$ cat config.mk
export PLATFORM = ihp-sg13g2
export DESIGN_NAME = id_rr_pipe_reg
export DESIGN_NICKNAME = d
export VERILOG_FILES = /design/src/rtl/id_rr_pkg.sv /design/src/rtl/id_rr_pipe_reg_field_reg.sv /design/src/rtl/id_rr_pipe_reg.sv
export SDC_FILE = /design/constraint.sdc
export NUM_CORES = 1
export LEC_CHECK = 0
export ABC_CLOCK_PERIOD_IN_PS = 800
export BUFFER_PORTS_ARGS = -buffer_cell sg13g2_buf_2
export CAP_MARGIN = 40
export CORE_MARGIN = 25
export CORE_UTILIZATION = 51
export DETAILED_ROUTE_END_ITERATION = 8
export PLACE_DENSITY = 0.89
export SKIP_CTS_REPAIR_TIMING = 1
export SYNTH_ARGS = -nofsm -noshare
export SYNTH_HDL_FRONTEND = slang
export SYNTH_HIERARCHICAL = 1
export SYNTH_SLANG_ARGS = --single-unit
$ cat constraint.sdc
create_clock -name clk -period 0.8 [get_ports clk]
set_input_delay 0.16 -clock clk [delete_from_list [all_inputs] [get_ports clk]]
set_output_delay 0.16 -clock clk [all_outputs]
set_load 0.03 [all_outputs]
$ cat src/rtl/id_rr_pkg.sv
// Shared widths and payload layout for the ID->RR pipeline register.
// Optional performance counters in the top are enabled with ID_RR_PR_PERF_CNT_EN.
package id_rr_pkg;

  localparam int PC_W   = 32;
  localparam int CTRL_W = 7;
  localparam int IDX_W  = 3;
  localparam int IMM_W  = 32;
  localparam int LEN_W  = 3;

  typedef struct packed {
    logic [PC_W-1:0]   pc;
    logic [CTRL_W-1:0] ctrl;
    logic [IDX_W-1:0]  src1;
    logic [IDX_W-1:0]  src2;
    logic [IMM_W-1:0]  imm;
    logic [LEN_W-1:0]  len;
    logic              valid;
  } id_rr_payload_t;

  localparam int PAYLOAD_W = $bits(id_rr_payload_t);

  // A bubble is an all-zero slot, so valid is cleared along with the payload.
  localparam id_rr_payload_t ID_RR_BUBBLE = '0;

endpackage

$ cat src/rtl/id_rr_pipe_reg_field_reg.sv
// Generic W-bit pipeline flop with synchronous clear and hold.
// Clear has priority over hold, so a flush during a stall still yields a bubble.
module pipe_field_reg #(
  parameter int W = 8
) (
  input  logic         clk,
  input  logic         clr,
  input  logic         hold,
  input  logic [W-1:0] d_in,
  output logic [W-1:0] q_out
);

  logic [W-1:0] data_d;
  logic [W-1:0] data_q;

  always_comb begin
    data_d = d_in;
    if (clr) begin
      data_d = '0;
    end else if (hold) begin
      data_d = data_q;
    end
  end

  always_ff @(posedge clk) begin
    data_q <= data_d;
  end

  assign q_out = data_q;

endmodule

$ cat src/rtl/id_rr_pipe_reg.sv
// ID->RR pipeline register: one-cycle registered payload with stall (hold) and flush (bubble).
// Define ID_RR_PR_PERF_CNT_EN to add stall_cycles_out / flush_count_out counters.
module id_rr_pipe_reg
  import id_rr_pkg::*;
(
  input  logic              clk,
  input  logic              rst,
  input  logic              stall,
  input  logic              flush,
  input  logic [LEN_W-1:0]  instr_length_in,
  input  logic [PC_W-1:0]   pc_in,
  input  logic [CTRL_W-1:0] ctrl_in,
  input  logic [IDX_W-1:0]  src1_idx_in,
  input  logic [IDX_W-1:0]  src2_idx_in,
  input  logic [IMM_W-1:0]  imm_in,
  input  logic              valid_in,
`ifdef ID_RR_PR_PERF_CNT_EN
  output logic [31:0]       stall_cycles_out,
  output logic [31:0]       flush_count_out,
`endif
  output logic [PC_W-1:0]   pc_out,
  output logic [CTRL_W-1:0] ctrl_out,
  output logic [IDX_W-1:0]  src1_idx_out,
  output logic [IDX_W-1:0]  src2_idx_out,
  output logic [IMM_W-1:0]  imm_out,
  output logic [LEN_W-1:0]  instr_length_out,
  output logic              valid_out,
  output logic [IDX_W-1:0]  dst_idx
);

  id_rr_payload_t payload_in;
  id_rr_payload_t payload_out;
  logic [PAYLOAD_W-1:0] payload_bits;

  always_comb begin
    payload_in       = ID_RR_BUBBLE;
    payload_in.pc    = pc_in;
    payload_in.ctrl  = ctrl_in;
    payload_in.src1  = src1_idx_in;
    payload_in.src2  = src2_idx_in;
    payload_in.imm   = imm_in;
    payload_in.len   = instr_length_in;
    payload_in.valid = valid_in;
  end

  pipe_field_reg #(
    .W (PAYLOAD_W)
  ) u_payload_reg (
    .clk   (clk),
    .clr   (rst | flush),
    .hold  (stall),
    .d_in  (payload_in),
    .q_out (payload_bits)
  );

  assign payload_out      = id_rr_payload_t'(payload_bits);
  assign pc_out           = payload_out.pc;
  assign ctrl_out         = payload_out.ctrl;
  assign src1_idx_out     = payload_out.src1;
  assign src2_idx_out     = payload_out.src2;
  assign imm_out          = payload_out.imm;
  assign instr_length_out = payload_out.len;
  assign valid_out        = payload_out.valid;

  // Two-operand ISA: the destination is always the first source.
  assign dst_idx          = payload_out.src1;

`ifdef ID_RR_PR_PERF_CNT_EN
  logic [31:0] stall_cycles_d;
  logic [31:0] stall_cycles_q;
  logic [31:0] flush_count_d;
  logic [31:0] flush_count_q;

  // A flushed edge is not a stalled edge, matching the payload priority.
  always_comb begin
    stall_cycles_d = stall_cycles_q;
    flush_count_d  = flush_count_q;
    if (rst) begin
      stall_cycles_d = '0;
      flush_count_d  = '0;
    end else if (flush) begin
      flush_count_d  = flush_count_q + 32'd1;
    end else if (stall) begin
      stall_cycles_d = stall_cycles_q + 32'd1;
    end
  end

  always_ff @(posedge clk) begin
    stall_cycles_q <= stall_cycles_d;
    flush_count_q  <= flush_count_d;
  end

  assign stall_cycles_out = stall_cycles_q;
  assign flush_count_out  = flush_count_q;
`endif

endmodule

Word level (Yosys, flattened, before mapping). Cells that the tools add are included.

Bitwise operators: 1.

Operators with widths (number): $or A1 B1 Y1 (1).

Flip-flop bits (word level): 81. Input bits: 85. Output and inout bits: 84. Logic and storage cells: 2.

Depth between registers and ports, before layout. Gate-level depths: netlist (run 1).

Word-level depth: 1. Depth in mapped cells: 5. Depth with buffers taken out: 2.

Hierarchy. Netlist (run 1), hierarchy kept.

Modules (own cells, without submodules): pipe_field_reg (instances 1, cells an instance 352, area each 7410.0 um^2, seq. area each 3968.1 um^2); id_rr_pipe_reg (instances 1, cells an instance 4, area each 30.8 um^2, seq. area each 0.0 um^2).

Worst setup path after synthesis (run 1). Ideal clock, no wire load.

Kind: input-to-reg. Start point: in rst. End point: reg u_payload_reg.data_q[0], in the netlist u_payload_reg/q_out[0]. Setup time: 124 ps. Arrival time: 558 ps. Required time: 676 ps. Path slack: 118 ps. Stages: 4. Buffers on the path: 2. Path through: or2_1 buf_2 buf_2 a21oi_2.

Cells in the longest elaborated chain, start to end: 1.

Ends and longest elaborated chain: start: declaration (line id_rr_pipe_reg.sv:7) `input logic rst,`; $or A1 B1 Y1 (line id_rr_pipe_reg.sv:50) `.clr (rst | flush),`; end signal: assignment (line id_rr_pipe_reg_field_reg.sv:26) `data_q <= data_d;`; end: declaration (line id_rr_pipe_reg_field_reg.sv:14) `logic [W-1:0] data_q;`.

No other way between the ends. A chain may end at the register's enable or synchronous reset.

Final worst setup path (run 1).
Start point: reg u_payload_reg.data_q[39], in the netlist u_payload_reg/q_out[39]. End point: out src1_idx_out[0].

RTL lines: end: declaration (line id_rr_pipe_reg.sv:23) `output logic [IDX_W-1:0] src1_idx_out,`.

No word-level cell between the ends.

==> results.py, run 1 <==
metrics = {
    "power": {
        "internal-power_uw": 7990,
        "total_power_uw": 9870,
        "leakage_uw": 0.248,
        "sw_frac_of_total": 0.191,
        "power_switching_uw": 1880,
        "p_per_area_nw_per_um2": 763,
        "vdd_drop_max_v": 0.0170,
        "p_comb_frac": 0.141,
        "p_seq_frac": 0.582,
        "clkPwrFrac": 0.277,
    },
    "sta": {
        "rsz0062_at_grt": "yes",
        "post-route-min-period_ns": 0.831,
        "worst_slew_pin_slew_ns": 0.195,
        "finalSetupViolations": 3,
        "final_hold_viol_count": 0,
        "drv_slew": 0,
        "slew_headroom": 0.922,
        "finClkSkew_ns": 0,
        "final.setup.worst_slack_ns": -0.0305,
        "drv_fanout": 1,
        "fmax_ghz": 1.20,
        "period_share": 1.04,
    },
    "clocking": {
        "clock_latency_ns": 0.33,
        "cts_max_level": 4,
        "cts_made_buffers": 17,
        "clock_tree.root_cell": "buf_4",
        "cts_max_path_buffers": 2,
        "numClockSinks": 81,
        "path_clk_slew_ns": 0.04,
        "cts_tree": "built",
    },
    "die": {
        "ios": 169,
        "initial_core_util": 0.529,
        "die_y_um": 171,
        "die_area_um2": 29200,
        "die_x_um": 171,
        "num_rows": 31,
        "nWellTaps": 0,
        "coreArea_um2": 14100,
    },
    "setup_path": {
        "cp.required_ns": 0.64,
        "cp.arrival_ns": 0.67,
        "crit_path_end_kind": "output pin",
        "cp_cell_sequence": "buf_8",
        "cpPeakStageDelay_ns": 0.23,
        "worstSetupStartpoint": "u_payload_reg/q_out[39]$_SDFFE_PP0N_",
        "critPathLaunchType": "flip-flop",
        "cp_slowest_cell": "dfrbpq_2",
        "r2r-start": "u_payload_reg/q_out[39]$_SDFFE_PP0N_",
        "critPathTopFamily": "flip-flops",
        "path_buf_inv": 1,
        "worst-setup-path-type": "flip-flop to output pin",
        "critical_path.max_fanout": 3,
    },
    "grt": {
        "grt_pass1_vias": 3580,
        "antenna_found_initial": 0,
        "grt_pass1_wl_um": 25500,
        "grt_overflow": 0,
        "grtUsageTotal": 0.0797,
        "grt_max_degree": 17,
    },
    "final_layout": {
        "nets": 870,
        "fin_util": 0.920,
        "antennaDiodeCount": 0,
        "largest_register_ffs": 81,
        "drive_gt1_frac": 0.583,
        "final_cell_area_um2": 12900,
        "area_growth_syn_to_layout_pct": 73.9,
    },
    "synthesis": {
        "ys.flop_type": "dfrbpq_1",
        "ys_seq_area_frac": 0.533,
        "synth.distinct_cells": 12,
        "yosysWarnings": 4,
        "synth_seq_cells": 81,
        "synthTopCellsByCount": "dfrbpq_1 (81), nand2b_1 (81), a21oi_2 (80), nand2_2 (80), buf_16 (10)",
        "synth.area.top_cells": "dfrbpq_1 (53%), a21oi_2 (16%), nand2_2 (12%)",
        "yosys.area.top_type_share": 0.533,
        "syn_area_um2": 7440,
        "synth_top_area_cell": "dfrbpq_1",
        "synth_cells": 356,
        "synth.avg_cell_area_um2": 20.9,
    },
    "detailed_routing": {
        "ant_nets": 0,
        "routed_wl_um": 25400,
        "drc": 0,
        "wire_per_inst_um": 31.9,
        "viasPerCell": 5.39,
        "via_count": 4302,
        "first_pass_iters": 4,
        "drtIter0Drc": 321,
    },
    "placed_design": {
        "hpwl_um": 14600,
        "portBuffers": 168,
        "gp_congestion": 0.589,
        "pre_cts_ws_ns": -0.0548,
        "place_area_um2": 9790,
    },
    "run": {
        "drv_cap": 0,
    },
    "hold_path": {
        "hp-start": "imm_in[23]",
        "hold_path.class": "input port to flip-flop",
    },
    "status": {
        "violations": "max-fanout violations, negative setup slack",
        "run_status": "finished with violations",
    },
}
==> per-stage QoR <==
stage               setup TNS, ns  hold slack, ns  cells
finish                    -0.0754          0.0170    798
global placement           -0.915           0.279    644
detailed placement          -1.72           0.285    644
floorplan                       0           0.272    436
CTS                         -3.44         -0.0117    676
global route                -1.61        -0.00393    798
==> layout make-up <==
| cell class | count | area, um2 |
|---|---|---|
| Clock inverter | 15 | 81.6 |
| Timing Repair Buffer | 360 | 4970 |
| Clock buffer | 17 | 392 |
| Fill cell | 334 | 1120 |
| Multi-Input combinational cell | 244 | 2790 |
| Sequential cell | 81 | 4120 |
| Tie cell | 81 | 588 |
==> logic make-up (layout without fill, tap and decap cells) <==
family / count (synthesis) / after routing / share of synthesized area
compound gates: 81 / 81 / 0.157
buf+inv: 30 / 392 / 0.0905
flops: 81 / 81 / 0.533
other cells: 1 / 81 / 0.000975
simple gates: 163 / 163 / 0.218
==> routing by layer <==
layer / wire, um / global-route usage / vias to the layer above
Metal4: 1420 / 0.00140 / 3
Metal3: 8870 / 0.120 / 207
Metal1: - / - / 2007
Metal2: 15100 / 0.207 / 2085
Metal5: 13 / 0 / -
==> worst paths after layout <==
| path | end | slack, ns | depth (start not counted) |
|---|---|---|---|
| max | src1_idx_out[0] | -0.03 | 1 |
| min | u_payload_reg/q_out[27]$_SDFFE_PP0N_ | 0.02 | 3 |
| max reg2reg | u_payload_reg/q_out[39]$_SDFFE_PP0N_ | 0.21 | 3 |
| min reg2reg | u_payload_reg/q_out[19]$_SDFFE_PP0N_ | 0.32 | 2 |
==> power by group through the flow <==
stage                     clock network, uW  registers (uW)  logic [uW]
after global placement                    0            5730         909
after floorplan                           0            5830         478
after global routing                   2920            5750        1470
final                                  2730            5740        1390
after CTS                              2720            5680         937
after detailed placement                  0            5730         933
==> cell usage in the layout, fill, tap and decap left out <==
cell           synthesis  layout
buf_4                  8      17
nand2b_1              81      81
tiehi                  1      81
inv_1                  0      15
buf_2                  9      90
buf_1                  3     106
buf_8                  0     117
nand2_2               80      80
dfrbpq_2               0      81
nand2_1                1       1
or2_1                  1       1
a21oi_1                1       1
dlygate4sd3_1          0      47
a21oi_2               80      80
Note: power is estimated with default switching activity, not from simulation.
==> inputs of run 2 (changes only) <==
--- a/config.mk
+++ b/config.mk
@@ -12,6 +12,7 @@
 export CORE_UTILIZATION = 51
 export DETAILED_ROUTE_END_ITERATION = 8
 export PLACE_DENSITY = 0.89
+export SETUP_SLACK_MARGIN = 0.4
 export SKIP_CTS_REPAIR_TIMING = 1
 export SYNTH_ARGS = -nofsm -noshare
 export SYNTH_HDL_FRONTEND = slang
==> results.py, run 2 (synthesis results as in run 1) <==
metrics = {
    "clocking": {
        "clock_latency_ns": 0.33,
        "clock_tree.root_cell": "buf_4",
        "cts_max_path_buffers": 2,
        "cts_made_buffers": 17,
        "cts_max_level": 4,
        "numClockSinks": 81,
        "cts_tree": "built",
        "path_clk_slew_ns": 0.03,
    },
    "detailed_routing": {
        "via_count": 3607,
        "drtIter0Drc": 210,
        "ant_nets": 0,
        "drc": 0,
        "wire_per_inst_um": 28.9,
        "first_pass_iters": 4,
        "routed_wl_um": 21000,
        "viasPerCell": 4.96,
    },
    "sta": {
        "rsz0062_at_grt": "yes",
        "final.setup.worst_slack_ns": -0.00310,
        "worst_slew_pin_slew_ns": 0.226,
        "finClkSkew_ns": 0,
        "final_hold_viol_count": 0,
        "drv_slew": 0,
        "drv_fanout": 1,
        "post-route-min-period_ns": 0.803,
        "finalSetupViolations": 4,
        "fmax_ghz": 1.25,
        "period_share": 1.00,
        "slew_headroom": 0.910,
    },
    "grt": {
        "metal2_usage": 0.204,
        "grt_use_metal4": 0,
        "grtUsageTotal": 0.0779,
        "busiest_layer": "Metal2",
        "grt_pass1_vias": 3471,
        "grt_overflow": 0,
        "grt_max_degree": 17,
        "antenna_found_initial": 0,
        "metal3_usage": 0.117,
        "grt_pass1_wl_um": 24700,
    },
    "final_layout": {
        "drive_gt1_frac": 0.695,
        "largest_register_ffs": 81,
        "layout_common_cells": "buf_2 (128), buf_8 (118)",
        "nets": 799,
        "antennaDiodeCount": 0,
        "final_common_cell": "buf_2",
        "fin_util": 0.868,
        "area_growth_syn_to_layout_pct": 64.0,
    },
    "placed_design": {
        "hpwl_um": 14200,
        "portBuffers": 168,
        "gp_congestion": 0.588,
    },
    "die": {
        "die_x_um": 171,
        "num_rows": 31,
        "initial_core_util": 0.529,
        "ios": 169,
        "coreArea_um2": 14100,
        "nWellTaps": 0,
        "die_y_um": 171,
        "die_area_um2": 29200,
    },
    "run": {
        "drv_cap": 0,
    },
    "setup_path": {
        "crit_path_end_kind": "output pin",
        "cp.required_ns": 0.64,
        "path_buf_inv": 1,
        "reg2reg_to": "u_payload_reg/q_out[75]$_SDFFE_PP0N_",
        "r2r_cells": 4,
        "cpPeakStageDelay_ns": 0.22,
        "critical_path.max_fanout": 3,
        "critPathTopFamily": "flip-flops",
        "r2r-start": "u_payload_reg/q_out[75]$_SDFFE_PP0N_",
        "critPathLaunchType": "flip-flop",
        "cp_cell_sequence": "buf_8",
        "cp_slowest_cell": "dfrbpq_2",
        "cp.arrival_ns": 0.64,
        "ff2ff_setup_slack_ns": 0.20,
        "worst-setup-path-type": "flip-flop to output pin",
    },
    "status": {
        "violations": "max-fanout violations, negative setup slack",
        "run_status": "finished with violations",
    },
    "hold_path": {
        "hp-start": "valid_in",
        "holdPathStages": 3,
        "hold_path.class": "input port to flip-flop",
        "hold_path_end": "u_payload_reg/q_out[0]$_SDFFE_PP0N_",
    },
    "power": {
        "p_per_area_nw_per_um2": 793,
        "leakage_uw": 0.278,
        "vdd_drop_max_v": 0.0195,
        "total_power_uw": 9680,
    },
}
==> run 2: changes by cell type in the layout (fill, tap and decap cells not counted), moves of 4 or more <==
cell and change:
buf_4 -5, buf_16 +4, buf_1 -62, dlygate4sd3_1 -47, buf_2 +38
==> run 2: how the worst max path moves through the flow <==
stage               cells past startpoint  slack (ns)                            startpoint                              endpoint
floorplan                               4        0.17                                   rst   u_payload_reg/q_out[0]$_SDFFE_PP0N_
global placement                        6       -0.02                                 stall  u_payload_reg/q_out[44]$_SDFFE_PP0N_
detailed placement                      6       -0.04                                 stall  u_payload_reg/q_out[37]$_SDFFE_PP0N_
CTS                                     1       -0.04  u_payload_reg/q_out[40]$_SDFFE_PP0N_                            dst_idx[1]
global route                            1       -0.05  u_payload_reg/q_out[40]$_SDFFE_PP0N_                            dst_idx[1]
finish                                  1      -0.003  u_payload_reg/q_out[40]$_SDFFE_PP0N_                            dst_idx[1]
==> run 2: final cells by class <==
cell class / count / area (um2)
timing repair buffer: 289 / 4230
clock inverter: 15 / 81.6
tie: 81 / 588
fill: 415 / 1860
sequential: 81 / 4120
clock buffer: 17 / 392
multi-input combinational: 244 / 2800
==> run 2: power breakdown <==
group / switching, uW / internal, uW
combinational: 559 / 655
sequential: 72.7 / 5670
clock: 1160 / 1560
total: 1790 / 7890
==> run 2: through the flow <==
stage	area, um2	setup slack (ns)	TNS [ns]	hold WS, ns	std cells
finish	12200	-0.00310	-0.00824	0.0105	727
global route	12200	-0.0508	-1.71	-0.0144	727
CTS	10300	-0.0421	-2.00	-0.0109	658
detailed placement	9830	-0.0364	-0.421	0.285	626
global placement	9830	-0.0154	-0.0787	0.283	626
floorplan	8350	0.172	0	0.266	436
==> run 2: metal layers <==
layer / vias to the layer above / wire [um]
Metal5: - / 7
Metal4: 3 / 877
Metal3: 88 / 7580
Metal2: 1658 / 12500
Metal1: 1858 / -
